[config.mk]
export PLATFORM = ihp-sg13g2
export DESIGN_NAME = regfile_write_arbiter
export DESIGN_NICKNAME = d
export VERILOG_FILES = /design/src/rtl/regfile_write_arbiter_pkg.sv /design/src/rtl/regfile_wr_fifo.sv /design/src/rtl/regfile_write_arbiter.sv
export SDC_FILE = /design/constraint.sdc
export NUM_CORES = 1
export LEC_CHECK = 0
export BUFFER_PORTS_ARGS = -buffer_cell sg13g2_buf_2
export CORE_MARGIN = 20
export CORE_UTILIZATION = 55
export CTS_BUF_LIST = sg13g2_buf_8
export CTS_CLUSTER_SIZE = 4
export DETAILED_ROUTE_END_ITERATION = 8
export PLACE_DENSITY = 0.81
export SKIP_LAST_GASP = 1
export SLEW_MARGIN = 10
export SYNTH_ARGS = -nofsm -noshare
export SYNTH_HDL_FRONTEND = slang
export SYNTH_SLANG_ARGS = --single-unit
[constraint.sdc]
create_clock -name clk -period 1.5 [get_ports clk]
set_input_delay 0 -clock clk [delete_from_list [all_inputs] [get_ports clk]]
set_output_delay 0 -clock clk [all_outputs]
set_load 0.05 [all_outputs]
[src/rtl/regfile_write_arbiter_pkg.sv]
// Shared definitions for the register-file write arbiter: register addressing
// constants and the starvation-relief state encoding.
package regfile_write_arbiter_pkg;

  localparam int REG_ADDR_W = 5;
  localparam logic [REG_ADDR_W-1:0] LINK_REG = 5'd31;
  localparam logic [REG_ADDR_W-1:0] ZERO_REG = 5'd0;

  typedef enum logic {
    ARB_NORMAL = 1'b0,
    ARB_HOLD   = 1'b1
  } arb_state_t;

endpackage

[src/rtl/regfile_wr_fifo.sv]
// Small synchronous FIFO buffering LLU results; valid/ready push, pop strobe,
// head entry visible combinationally so it can compete for the write port.
module regfile_wr_fifo #(
  parameter int DEPTH = 2,
  parameter int WIDTH = 69
) (
  input  logic             clk,
  input  logic             rst,
  input  logic             push_valid,
  output logic             push_ready,
  input  logic [WIDTH-1:0] push_data,
  input  logic             pop,
  output logic [WIDTH-1:0] head_data,
  output logic             empty
);

  localparam int AW = $clog2(DEPTH);

  logic [WIDTH-1:0] mem [DEPTH];
  logic [AW:0]      wr_ptr_reg;
  logic [AW:0]      rd_ptr_reg;
  logic             full;
  logic             push_fire;

  // Extra pointer bit distinguishes full from empty when the indices match.
  assign empty      = (wr_ptr_reg == rd_ptr_reg);
  assign full       = (wr_ptr_reg[AW] != rd_ptr_reg[AW]) &&
                      (wr_ptr_reg[AW-1:0] == rd_ptr_reg[AW-1:0]);
  assign push_ready = !full;
  assign push_fire  = push_valid && !full;
  assign head_data  = mem[rd_ptr_reg[AW-1:0]];

  always_ff @(posedge clk) begin
    if (rst) begin
      wr_ptr_reg <= '0;
      rd_ptr_reg <= '0;
    end else begin
      if (push_fire) wr_ptr_reg <= wr_ptr_reg + (AW+1)'(1);
      if (pop && !empty) rd_ptr_reg <= rd_ptr_reg + (AW+1)'(1);
    end
  end

  always_ff @(posedge clk) begin
    if (push_fire) mem[wr_ptr_reg[AW-1:0]] <= push_data;
  end

endmodule

[src/rtl/regfile_write_arbiter.sv]
// Shares the single register-file write port between pipeline writeback and
// buffered LLU results, with scoreboard and starvation relief.
// Optional performance counters: define REGFILE_ARB_PERF_EN.
module regfile_write_arbiter
  import regfile_write_arbiter_pkg::*;
#(
  parameter int DATA_W       = 64,
  parameter int FIFO_DEPTH   = 2,
  parameter int STARVE_LIMIT = 4
) (
  input  logic                  clk,
  input  logic                  rst,
  input  logic                  wb_valid,
  input  logic [REG_ADDR_W-1:0] wb_dst,
  input  logic [DATA_W-1:0]     wb_data,
  input  logic                  wb_link,
  output logic                  wb_hold,
  input  logic                  llu_valid,
  output logic                  llu_ready,
  input  logic [REG_ADDR_W-1:0] llu_dst,
  input  logic [DATA_W-1:0]     llu_data,
  input  logic                  issue_valid,
  input  logic [REG_ADDR_W-1:0] issue_rd,
  input  logic [REG_ADDR_W-1:0] id_rs,
  input  logic [REG_ADDR_W-1:0] id_rt,
  input  logic [REG_ADDR_W-1:0] id_rd,
  output logic                  id_stall,
  output logic                  rf_we,
  output logic [REG_ADDR_W-1:0] rf_waddr,
  output logic [DATA_W-1:0]     rf_wdata,
  output logic [31:0]           busy_mask
`ifdef REGFILE_ARB_PERF_EN
  ,
  output logic [31:0]           perf_llu_writes,
  output logic [31:0]           perf_wb_conflicts,
  output logic [15:0]           perf_holds
`endif
);

  localparam int SW = $clog2(STARVE_LIMIT + 1);

  logic                  fifo_empty;
  logic [REG_ADDR_W-1:0] head_dst;
  logic [DATA_W-1:0]     head_data;
  logic                  grant_wb;
  logic                  grant_llu;
  logic                  llu_clear;
  logic [REG_ADDR_W-1:0] wb_dest;
  logic [31:0]           busy_reg;
  logic [31:0]           busy_next;
  logic [SW-1:0]         starve_cnt_reg;
  logic [SW-1:0]         starve_cnt_next;
  arb_state_t            state_reg;
  arb_state_t            state_next;

  regfile_wr_fifo #(
    .DEPTH(FIFO_DEPTH),
    .WIDTH(REG_ADDR_W + DATA_W)
  ) u_fifo (
    .clk       (clk),
    .rst       (rst),
    .push_valid(llu_valid),
    .push_ready(llu_ready),
    .push_data ({llu_dst, llu_data}),
    .pop       (grant_llu),
    .head_data ({head_dst, head_data}),
    .empty     (fifo_empty)
  );

  assign grant_wb  = wb_valid;
  assign grant_llu = !wb_valid && !fifo_empty;
  assign wb_dest   = wb_link ? LINK_REG : wb_dst;
  assign llu_clear = grant_llu && (head_dst != ZERO_REG);

  always_ff @(posedge clk) begin
    if (rst) begin
      rf_we    <= 1'b0;
      rf_waddr <= '0;
      rf_wdata <= '0;
    end else if (grant_wb) begin
      rf_we    <= (wb_dest != ZERO_REG);
      rf_waddr <= wb_dest;
      rf_wdata <= wb_data;
    end else if (grant_llu) begin
      rf_we    <= (head_dst != ZERO_REG);
      rf_waddr <= head_dst;
      rf_wdata <= head_data;
    end else begin
      rf_we    <= 1'b0;
    end
  end

  // Scoreboard: a new issue overrides a same-cycle commit to the same register.
  assign busy_next[0] = 1'b0;
  for (genvar gi = 1; gi < 32; gi++) begin : g_busy
    assign busy_next[gi] = (issue_valid && (issue_rd == REG_ADDR_W'(gi))) ||
                           (busy_reg[gi] && !(llu_clear && (head_dst == REG_ADDR_W'(gi))));
  end

  always_ff @(posedge clk) begin
    if (rst) busy_reg <= '0;
    else     busy_reg <= busy_next;
  end

  assign busy_mask = busy_reg;
  assign id_stall  = busy_reg[id_rs] || busy_reg[id_rt] || busy_reg[id_rd];

  always_ff @(posedge clk) begin
    if (rst) begin
      state_reg      <= ARB_NORMAL;
      starve_cnt_reg <= '0;
    end else begin
      state_reg      <= state_next;
      starve_cnt_reg <= starve_cnt_next;
    end
  end

  // Counter saturates so a pipeline that ignores wb_hold keeps seeing it.
  always_comb begin
    starve_cnt_next = starve_cnt_reg;
    state_next      = ARB_NORMAL;
    if (fifo_empty || grant_llu) begin
      starve_cnt_next = '0;
    end else if (starve_cnt_reg != SW'(STARVE_LIMIT)) begin
      starve_cnt_next = starve_cnt_reg + SW'(1);
    end
    if (starve_cnt_next == SW'(STARVE_LIMIT)) state_next = ARB_HOLD;
  end

  assign wb_hold = (state_reg == ARB_HOLD);

`ifdef REGFILE_ARB_PERF_EN
  always_ff @(posedge clk) begin
    if (rst) begin
      perf_llu_writes   <= '0;
      perf_wb_conflicts <= '0;
      perf_holds        <= '0;
    end else begin
      if (grant_llu) perf_llu_writes <= perf_llu_writes + 32'd1;
      if (grant_wb && !fifo_empty) perf_wb_conflicts <= perf_wb_conflicts + 32'd1;
      if (state_next == ARB_HOLD) perf_holds <= perf_holds + 16'd1;
    end
  end
`endif

endmodule

# Word level (Yosys, flattened, before mapping)
# Memories as Yosys holds them, arrays and structs flattened. A register that Yosys moved wholly into a read port is not among the register bits.
# Index checks and enable logic that the tools add are counted.
# op_classes
add_sub_neg,3
magnitude_cmp,3
n_eq_ne,67
n_mux,20
reduce_logical,169
# ops
cell,count
"5-bit equality test, second input constant",32
64-bit two-way mux,2
1-bit logical AND,98
"5-bit by 4-bit equality test with 1-bit output, second input constant",16
"5-bit by 3-bit equality test with 1-bit output, second input constant",8
1-bit logical NOT,34
1-bit logical OR,34
"5-bit by 2-bit equality test with 1-bit output, second input constant",4
"5-bit by 6-bit less-than comparator with 1-bit output, second input constant",3
1-bit binary-select mux with 5-bit select,3
5-bit two-way mux,3
"5-bit by 1-bit equality test with 1-bit output, second input constant",2
1-bit two-way mux,10
5-bit nonzero test,2
3-bit two-way mux,2
"2-bit by 1-bit adder with 2-bit output, second input constant",2
"3-bit by 1-bit adder with 3-bit output, second input constant",1
"3-bit equality test, second input constant",1
"3-bit != test, second input constant",1
2-bit equality test,1
2-bit nonzero test,1
1-bit equality test,1
1-bit != test,1
# word_totals
reg_bits,110
ram_bits,138
wordCells,272
mem_count,1
# memory_table
memory,words,word_bits,rd,rd_ports_with_merged_regs,wr,line_no,text
u_fifo.mem,2,69,1,1,1,regfile_wr_fifo.sv:19,logic [WIDTH-1:0] mem [DEPTH];

# Depth between registers and ports, before layout
# Gate-level depths: netlist of the first run.
# logic_depth
depth_word,8
depth_mapped,8
mapped_depth_nobuf,6

# Cells and area by module
# Synthesis of the first run repeated with hierarchy kept, for this count alone.
# unflattened
hier_cells,1122
hier_area_um2,22867.9
# modules_own_cells
module,instances,cells_per_inst,area_per_inst_um2
regfile_wr_fifo,1,407,11570.4
regfile_write_arbiter,1,715,11297.5

# Worst setup path after synthesis of the first run
# No wires, ideal clock.
# synth_timing
kind,register to register
startpoint,register u_fifo.wr_ptr_reg[0]
endpoint,memory u_fifo.mem[1][0]
arrival_time_ns,1.229
required_time_ns,1.378
path_slack_ns,0.149
stages_incl_launch_ff,7
path_cell_list,dfrbpq_1 > xnor2_1 > nand2b_1 > nand3_1 > buf_2 > buf_2 > mux2_1
# synth_via
elab_chain_len,6
# synth_lines
item,line_no,text
start: declaration,regfile_wr_fifo.sv:20,logic [AW:0] wr_ptr_reg;
start signal: assignment,regfile_wr_fifo.sv:38,if (push_fire) wr_ptr_reg <= wr_ptr_reg + (AW+1)'(1);
1-bit equality test,regfile_wr_fifo.sv:28,(wr_ptr_reg[AW-1:0] == rd_ptr_reg[AW-1:0]);
1-bit logical AND,regfile_wr_fifo.sv:27,assign full = (wr_ptr_reg[AW] != rd_ptr_reg[AW]) &&
1-bit logical NOT,--,
named net llu_ready,regfile_write_arbiter.sv:19,"output logic llu_ready,"
1-bit logical AND,regfile_wr_fifo.sv:30,assign push_fire = push_valid && !full;
1-bit two-way mux,regfile_wr_fifo.sv:44,if (push_fire) mem[wr_ptr_reg[AW-1:0]] <= push_data;
1-bit two-way mux (implied by the code),regfile_wr_fifo.sv:44,
end: declaration,regfile_wr_fifo.sv:19,
# The timed path passes the listed nets, and every way through them passes these cells.

# Worst setup path in the final report of the first run
# layout_timing
startpoint,register u_fifo.rd_ptr_reg[0]
endpoint,register rf_wdata[13]
# layout_via
elab_chain_len,4
# layout_lines
item,line_no,text
start: declaration,regfile_wr_fifo.sv:21,logic [AW:0] rd_ptr_reg;
start signal: assignment,regfile_wr_fifo.sv:39,if (pop && !empty) rd_ptr_reg <= rd_ptr_reg + (AW+1)'(1);
2-bit equality test,regfile_wr_fifo.sv:26,assign empty = (wr_ptr_reg == rd_ptr_reg);
1-bit logical NOT,regfile_write_arbiter.sv:71,assign grant_llu = !wb_valid && !fifo_empty;
1-bit logical AND,regfile_write_arbiter.sv:71,
2-bit nonzero test (no line),--,
end signal: assignment,regfile_write_arbiter.sv:83,rf_wdata <= wb_data;
end signal: assignment,regfile_write_arbiter.sv:87,rf_wdata <= head_data;
end: declaration,regfile_write_arbiter.sv:30,"output logic [DATA_W-1:0] rf_wdata,"
# No other way between the ends.
# A chain may end at the register's enable or synchronous reset.

==> results of run 1 <==
Yosys cell counts (5+ instances only):
library cell and count:
a22oi_1 5, a21oi_1 100, o21ai_1 39, nand3_1 14, buf_2 30, mux4_1 22, mux2_1 145, nor3_1 81
a221oi_1 68, dfrbpq_1 248, nor2b_1 75, nor2_1 161, nand2b_1 8, nand3b_1 5, inv_1 13, buf_8 7
buf_1 65, nand2_1 47
cell type report:
type,instances,share of cell area [%]
multi-input cells,801,29.9
inverters,13,0.226
clock buffers,81,6.11
repair buffers,555,19.1
flip-flops and latches,248,38.9
tie cells,249,5.78
path summary, 6_finish.rpt:
kind	start	end	slack, ps	cells after the start
worst max-delay path	u_fifo.rd_ptr_reg[0]	rf_wdata[13]	90	8
worst min register to register	starve_cnt_reg[0]	starve_cnt_reg[0]	290	1
worst min-delay path	issue_valid	busy_mask[31]	40	4
worst max register to register	u_fifo.rd_ptr_reg[0]	rf_wdata[13]	90	8
worst max-delay path, cell delays in order (launching register included):
cell	delay, ps
dfrbpq_1	220
xnor2_1	180
buf_2	160
buf_2	140
buf_1	130
a221oi_1	90
nor3_1	160
a21oi_1	90
nor2_1	110
per-layer routing:
metal,vias up,global-route usage [%],routed length [um]
Metal1,5688,-,-
Metal2,5278,32.9,30200
Metal3,440,18.0,23200
Metal4,2,1.27,3410
Metal5,-,0,1
logic make-up (layout without fill, tap and decap cells):
group,count (synthesis),count (layout),synth area share [%]
XOR/XNOR,8,8,0.516
buffers and inverters,117,649,4.48
multiplexers,167,167,15.4
AND/OR/NAND/NOR,411,411,15.1
AO/OA/AOI/OAI,215,215,10.4
other,2,249,0.0645
flip-flops,248,248,54.0
power by group through the flow:
stage	clock network, mW	registers [mW]	logic, mW
after detailed placement	0	12.8	6.95
after global routing	6.36	12.9	8.26
after global placement	0	12.7	6.76
after floorplan	0	13.2	4.56
final	6.03	12.8	7.60
after CTS	6.03	12.7	7.24
repair_timing:
action / in CTS / in global routing
hold buffers: 149 / 0
setup buffers: 0 / 1
setup endpoints to repair: 0 / 107
resized for setup: 0 / 34
hold endpoints to repair: 225 / 0
metrics by stage:
stage | instance area (um^2) | setup slack, ps | utilization [%] | power (mW)
global placement | 26800 | 157 | 67.5 | 19.5
global route | 31300 | -32.2 | 78.7 | 27.5
CTS | 31200 | 36.3 | 78.5 | 26.0
finish | 31300 | 88.8 | 78.7 | 26.4
detailed placement | 26800 | 47.9 | 67.5 | 19.7
floorplan | 24300 | 149 | - | 17.8
==> results.yml, run 1 <==
final_layout:
  final_common_cell: "buf_2"
  largest_reg_flops: 138
  seq_area_um2: 12200
  fin_nets: 2111
  fillers: 1484
  layout_common_cells: "308 x buf_2, 248 x tiehi, 246 x dfrbpq_1"
  area_growth_pct: 38.9
  multiInputGateArea_um2: 9340
  n_antenna_cell: 0
  stdcell_count: 1947
  drive_gt1_share_pct: 20.6
synthesis:
  yosysWarningCount: 1
  synth.area.top_cells: "dfrbpq_1 54%, mux2_1 12%, nor2_1 5.2%"
  synthFlopType: "dfrbpq_1"
  yosys.area.top_type_share_pct: 54.0
  synth_cells: 1168
  synthesis.area_um2: 22500
  avgSynthCellArea_um2: 19.3
  synth-seq-cells: 248
  ys_seq_area_share_pct: 54.0
  synth.distinct_cells: 32
  yosysTopAreaCell: "dfrbpq_1"
cts:
  insertion_delay_ps: 330
  clk_pin_slew_ps: 30
  numClockSinks: 248
  cts_max_level: 4
  cts_made_buffers: 79
  clk_path_buf_depth: 3
  cts_tree: "built"
  clockRootBuffer: "buf_8"
flow_run:
  cap_viol_max_count: 0
detailed_routing:
  ant_nets: 0
  wl_per_cell_um: 29.2
  drtIter0Drc: 740
  drt-vias-per-instance: 5.86
  drc: 0
  drt_first_pass_iters: 4
  vias: 11400
  wirelength_mm: 56.8
place:
  place_inst: 1716
  gp_congestion: 0.565
  io_buffers: 267
  dp_hpwl_mm: 39.4
power_and_ir_drop:
  ir_worst_vdd_v: 0.00885
  pwr-share-seq_pct: 48.3
  p_sw_mw: 7.23
  p_comb_share_pct: 28.8
  p_per_area_nw_per_um2: 844
  clockPowerShare_pct: 22.9
  intPower_mw: 19.2
  switching_share_pct: 27.4
  leakagePower_nw: 802
critical_path:
  path_class: "register to register"
  crit_path_end_kind: "register"
  path_max_fanout: 7
  required_ps: 1680
  start_kind: "register"
  worstPathArrival_ps: 1590
sta:
  maxSlewHeadroom_pct: 86.3
  period_minus_slack_ps: 1410
  finalSetupTns_ps: 0
  holdWs_ps: 42.0
  finalSetupViolations: 0
  tightest_slew_ps: 343
  finalCritPeriodShare_pct: 94.1
  clock_skew_ps: 12.4
  hold_viol: 0
  drv_fanout: 1
  fmax_mhz: 709
  rsz0062_at_grt: "yes"
  slew_violations: 0
floorplan:
  start_util_pct: 56.6
  taps: 0
  ios: 269
  coreArea_um2: 39700
  die_y_um: 242
  die_w_um: 242
  rows: 52
  die_area_um2: 58700
status:
  status: "finished with violations"
  violations: "fanout limit"
min_path:
  hold_class: "input port to register"
global_routing:
  grt_first_pass_wirelength_mm: 85.2
  grt_remaining_overflow: 0
  grt_max_degree: 17
  globalRouteTotalUtil_pct: 12.6
  antenna_found_initial: 0
  grt_pass1_vias: 11700
No activity file was read; power rests on OpenSTA's default activity.
==> run 2, diff against run 1 <==
--- a/config.mk
+++ b/config.mk
@@ -7,11 +7,11 @@
 export LEC_CHECK = 0
 export BUFFER_PORTS_ARGS = -buffer_cell sg13g2_buf_2
 export CORE_MARGIN = 20
-export CORE_UTILIZATION = 55
+export CORE_UTILIZATION = 50
 export CTS_BUF_LIST = sg13g2_buf_8
-export CTS_CLUSTER_SIZE = 4
+export CTS_CLUSTER_SIZE = 7
 export DETAILED_ROUTE_END_ITERATION = 8
-export PLACE_DENSITY = 0.81
+export PLACE_DENSITY = 0.75
 export SKIP_LAST_GASP = 1
 export SLEW_MARGIN = 10
 export SYNTH_ARGS = -nofsm -noshare
==> run 2 against run 1 <==
Compared with the run above:
- the flow now finishes without violations
- global-route usage is 1.7 points lower
- critical path depth is 1 higher
- maximum frequency is 0.38% higher
- sequential power hardly changed
- die area is 8.3% higher
- register-to-register slack hardly changed
- clock power is 31% lower
- worst setup slack better by 5.4 ps
- core utilization is 9.2 points lower
==> results.yml, run 2 (same netlist as run 1, synthesis figures left out) <==
critical_path:
  path_class: "register to register"
  path_max_fanout: 8
  slowest_stage: "dfrbpq_1"
  crit_path_end_kind: "register"
  cp_slowest_stage_delay_ps: 260
  required_ps: 1660
  critical_path.cell_chain: "buf_1 -> buf_1 -> buf_2 -> buf_1 -> nor2b_1 -> a221oi_1 -> nor3_1 -> a21oi_1 -> nor2_1"
  path_common_cell: "buf_1"
  worstPathArrival_ps: 1570
  start_kind: "register"
cts:
  clk_pin_slew_ps: 30
  numClockSinks: 248
  cts_max_level: 3
  clockRootBuffer: "buf_8"
  postCtsSetupBuffers: 0
  cts_tree: "built"
  clk_path_buf_depth: 3
  insertion_delay_ps: 290
  cts_made_buffers: 45
sta:
  maxSlewHeadroom_pct: 87.7
  finalCritPeriodShare_pct: 93.7
  slew_violations: 0
  finalSetupViolations: 0
  period_minus_slack_ps: 1410
  fin_ws_ps: 94.1
  clock_skew_ps: 11.4
  hold_viol: 0
  tightest_slew_ps: 308
  drv_fanout: 0
  fmax_mhz: 711
floorplan:
  start_util_pct: 51.1
  taps: 0
  die_y_um: 252
  rows: 55
  die_w_um: 252
  die_area_um2: 63600
  coreArea_um2: 44000
  ios: 269
final_layout:
  layout_common_cells: "301 x buf_2, 248 x tiehi, 247 x dfrbpq_1"
  final_area_um2: 30600
  area_growth_pct: 35.9
  fin_nets: 2075
  final_common_cell: "buf_2"
  drive_gt1_share_pct: 19.6
  n_antenna_cell: 0
  largest_reg_flops: 138
place:
  placed_area_um2: 27000
  io_buffers: 267
  gp_congestion: 0.587
  pre_cts_slack_ps: -44.5
  dp_hpwl_mm: 39.8
detailed_routing:
  vias: 10900
  dr_wl_metal4_mm: 2.30
  wl_per_cell_um: 27.9
  wirelength_mm: 53.4
  wl_metal3_mm: 22.7
  ant_nets: 0
  drtIter0Drc: 663
  drt_first_pass_iters: 4
  drc: 0
  wl_metal2_mm: 28.4
  drt-vias-per-instance: 5.72
global_routing:
  antenna_found_initial: 0
  grt_first_pass_wirelength_mm: 82.1
  globalRouteTotalUtil_pct: 10.9
  grt_max_degree: 9
  grt_pass1_vias: 11500
  grt_remaining_overflow: 0
min_path:
  hold_class: "input port to register"
power_and_ir_drop:
  power_mw: 24.4
  leakagePower_nw: 1070
  ir_worst_vdd_v: 0.0111
  p_per_area_nw_per_um2: 798
status:
  status: "finished clean"
flow_run:
  cap_viol_max_count: 0
## run 2: layout make-up
class	instances	area (um^2)
inverter	13	70.8
timing repair buffer	553	6040
clock inverter	1	10.9
fill	1971	13400
clock buffer	49	1160
tie	249	1810
multi-input combinational	801	9330
sequential	248	12200
## run 2: layer usage
layer | GRT usage (%) | part of all wire (%) | vias to the layer above
Metal1 | - | - | 5616
Metal4 | 0.501 | 4.3 | 7
Metal5 | 0 | 0.047 | -
Metal2 | 28.0 | 53 | 4997
Metal3 | 16.4 | 43 | 321
## run 2: critical path, delay by kind of cell (launching register included)
| kind | cells | cell delay, ps |
|---|---|---|
| AO/OA/AOI/OAI | 2 | 190 |
| buffers and inverters | 4 | 660 |
| AND/OR/NAND/NOR | 3 | 180 |
| flip-flops | 1 | 260 |
## run 2: worst paths after layout
| check | from | endpoint | slack (ps) | depth (start not counted) |
|---|---|---|---|---|
| worst max register to register | register | rf_wdata[47] | 90 | 9 |
| worst max-delay path | register | rf_wdata[47] | 90 | 9 |
| worst min-delay path | wb_link | rf_waddr[3] | 20 | 3 |
| worst min register to register | starve_cnt_reg[0] | starve_cnt_reg[0] | 290 | 1 |
## run 2: through the flow
step                      hold WS, ps  setup TNS (ps)  std cells  util (%)
final                            24.8               0       1914      69.5
after detailed placement          185            -247       1721      61.4
after global routing             11.3           -11.0       1914      69.5
after global placement            176               0       1720      61.4
after CTS                        12.7               0       1914      69.4
after floorplan                  95.6               0       1415         -
## run 2: power by group
| part | internal [mW] | switching (mW) |
|---|---|---|
| Sequential | 11.9 | 0.828 |
| Combinational | 3.36 | 4.16 |
| Clock | 2.41 | 1.74 |
## run 2: timing repair
item	4_1_cts	5_1_grt
hold buffers	143	0
endpoints found under the hold margin	212	0
endpoints found under the setup margin	8	47
pin swaps	0	0
resized for setup	1	18
gates cloned	0	0
==> run 3, diff against run 2 <==
--- a/config.mk
+++ b/config.mk
@@ -6,12 +6,15 @@
 export NUM_CORES = 1
 export LEC_CHECK = 0
 export BUFFER_PORTS_ARGS = -buffer_cell sg13g2_buf_2
+export CAP_MARGIN = 20
+export CELL_PAD_IN_SITES_DETAIL_PLACEMENT = 0
+export CELL_PAD_IN_SITES_GLOBAL_PLACEMENT = 1
 export CORE_MARGIN = 20
-export CORE_UTILIZATION = 50
+export CORE_UTILIZATION = 46
 export CTS_BUF_LIST = sg13g2_buf_8
 export CTS_CLUSTER_SIZE = 7
 export DETAILED_ROUTE_END_ITERATION = 8
-export PLACE_DENSITY = 0.75
+export PLACE_DENSITY_LB_ADDON = 0.1
 export SKIP_LAST_GASP = 1
 export SLEW_MARGIN = 10
 export SYNTH_ARGS = -nofsm -noshare
==> run 3 against run 2 <==
Compared with the run above:
- first-iteration DRC count down 25%
- hold slack about the same
- clock power is essentially flat
- wire length shrank 0.51%
- non-clock buffer count up 1
- die area rose by 7.3%
- core utilization is 5.3 points lower
- largest cell class unchanged
- largest power group unchanged
==> results.yml, run 3 (same netlist as run 1, synthesis figures left out) <==
status:
  status: "finished clean"
cts:
  cts_max_level: 3
  clk_path_buf_depth: 3
  clockRootBuffer: "buf_8"
  cts_tree: "built"
  clk_pin_slew_ps: 30
  numClockSinks: 248
  insertion_delay_ps: 280
  cts_made_buffers: 45
floorplan:
  coreArea_um2: 47600
  taps: 0
  die_w_um: 261
  die_y_um: 261
  rows: 57
  ios: 269
  die_area_um2: 68200
  start_util_pct: 47.3
power_and_ir_drop:
  ir_worst_vdd_v: 0.00921
  p_per_area_nw_per_um2: 798
  power_mw: 24.4
  leakagePower_nw: 1270
global_routing:
  antenna_found_initial: 0
  grt_max_degree: 9
  grt_pass1_vias: 11200
  grt_remaining_overflow: 0
  grt_first_pass_wirelength_mm: 79.8
  globalRouteTotalUtil_pct: 9.99
sta:
  hold_viol: 0
  clock_skew_ps: 6.93
  drv_fanout: 0
  maxSlewHeadroom_pct: 88.3
  finalSetupViolations: 0
  period_minus_slack_ps: 1390
  finalCritPeriodShare_pct: 92.7
  rsz0062_at_grt: "yes"
  finalSetupTns_ps: 0
  slew_violations: 0
  fmax_mhz: 719
  fin_ws_ps: 109
  tightest_slew_ps: 293
final_layout:
  largest_reg_flops: 138
  n_antenna_cell: 0
  fin_nets: 2076
  multiInputGateArea_um2: 9340
  fillers: 2402
  seq_area_um2: 12200
  layout_common_cells: "288 x buf_2, 248 x tiehi, 244 x dfrbpq_1"
  final_common_cell: "buf_2"
  drive_gt1_share_pct: 19.2
  area_growth_pct: 35.8
  final_area_um2: 30500
detailed_routing:
  wl_metal2_mm: 28.8
  ant_nets: 0
  drtIter0Drc: 498
  drt-vias-per-instance: 5.50
  drt_first_pass_iters: 4
  wl_per_cell_um: 27.7
  wirelength_mm: 53.1
  drc: 0
  dr_wl_metal4_mm: 1.12
  wl_metal3_mm: 23.2
  vias: 10500
place:
  io_buffers: 267
  pre_cts_slack_ps: 1.82
  dp_hpwl_mm: 41.2
  gp_congestion: 0.556
  placed_area_um2: 27000
critical_path:
  crit_path_end_kind: "output pin"
  required_ps: 1500
  start_kind: "register"
  path_class: "register to output pin"
  path_max_fanout: 5
  worstPathArrival_ps: 1390
min_path:
  hold_class: "input port to register"
flow_run:
  cap_viol_max_count: 0
## run 3: power by group
part / internal [mW] / switching [mW]
combinational: 3.41 / 4.14
sequential: 11.9 / 0.799
clock: 2.41 / 1.74
## run 3: worst paths after layout
| check | slack [ps] | start | cells after the start | end |
|---|---|---|---|---|
| max reg2reg | 110 | u_fifo.wr_ptr_reg[0] | 8 | u_fifo.mem[1][6] |
| max | 110 | busy_mask[5] | 7 | id_stall |
| min | 20 | wb_dst[3] | 3 | rf_waddr[3] |
| min reg2reg | 290 | starve_cnt_reg[0] | 1 | starve_cnt_reg[0] |
## run 3: routing by layer
| layer | track usage (%) | vias to the layer above | part of all wire (%) |
|---|---|---|---|
| Metal4 | 0.0442 | 0 | 2.1 |
| Metal5 | 0 | - | 0 |
| Metal2 | 25.3 | 4744 | 54 |
| Metal1 | - | 5631 | - |
| Metal3 | 15.7 | 148 | 44 |
## run 3: area by class of cell
cell class	count	share of cell area (%)
repair buffers	554	19.7
tie cells	249	5.92
inverters	13	0.232
multi-input cells	801	30.6
flip-flops and latches	248	39.8
clock inverters	1	0.0356
clock buffers	49	3.78
## run 3: stage by stage
stage | hold WS, ps | utilization, % | cells
floorplan | 95.6 | - | 1415
global placement | 183 | 56.7 | 1721
detailed placement | 182 | 56.7 | 1721
CTS | 0.103 | 64.1 | 1914
global route | 25.3 | 64.2 | 1915
finish | 24.8 | 64.2 | 1915
## run 3: repair_timing
item / CTS / global route
hold endpoints to repair: 214 / 0
gates resized for setup: 1 / 15
setup buffers: 0 / 1
setup endpoints to repair: 1 / 64
hold buffers: 143 / 0
pin swaps: 0 / 2
## run 3: worst max-delay path: stages, from the launching register on
cell	delay (ps)
dfrbpq_1	230
mux2_1	140
a221oi_1	160
nor3_1	60
a22oi_1	90
nand4_1	140
or3_1	160
buf_2	140
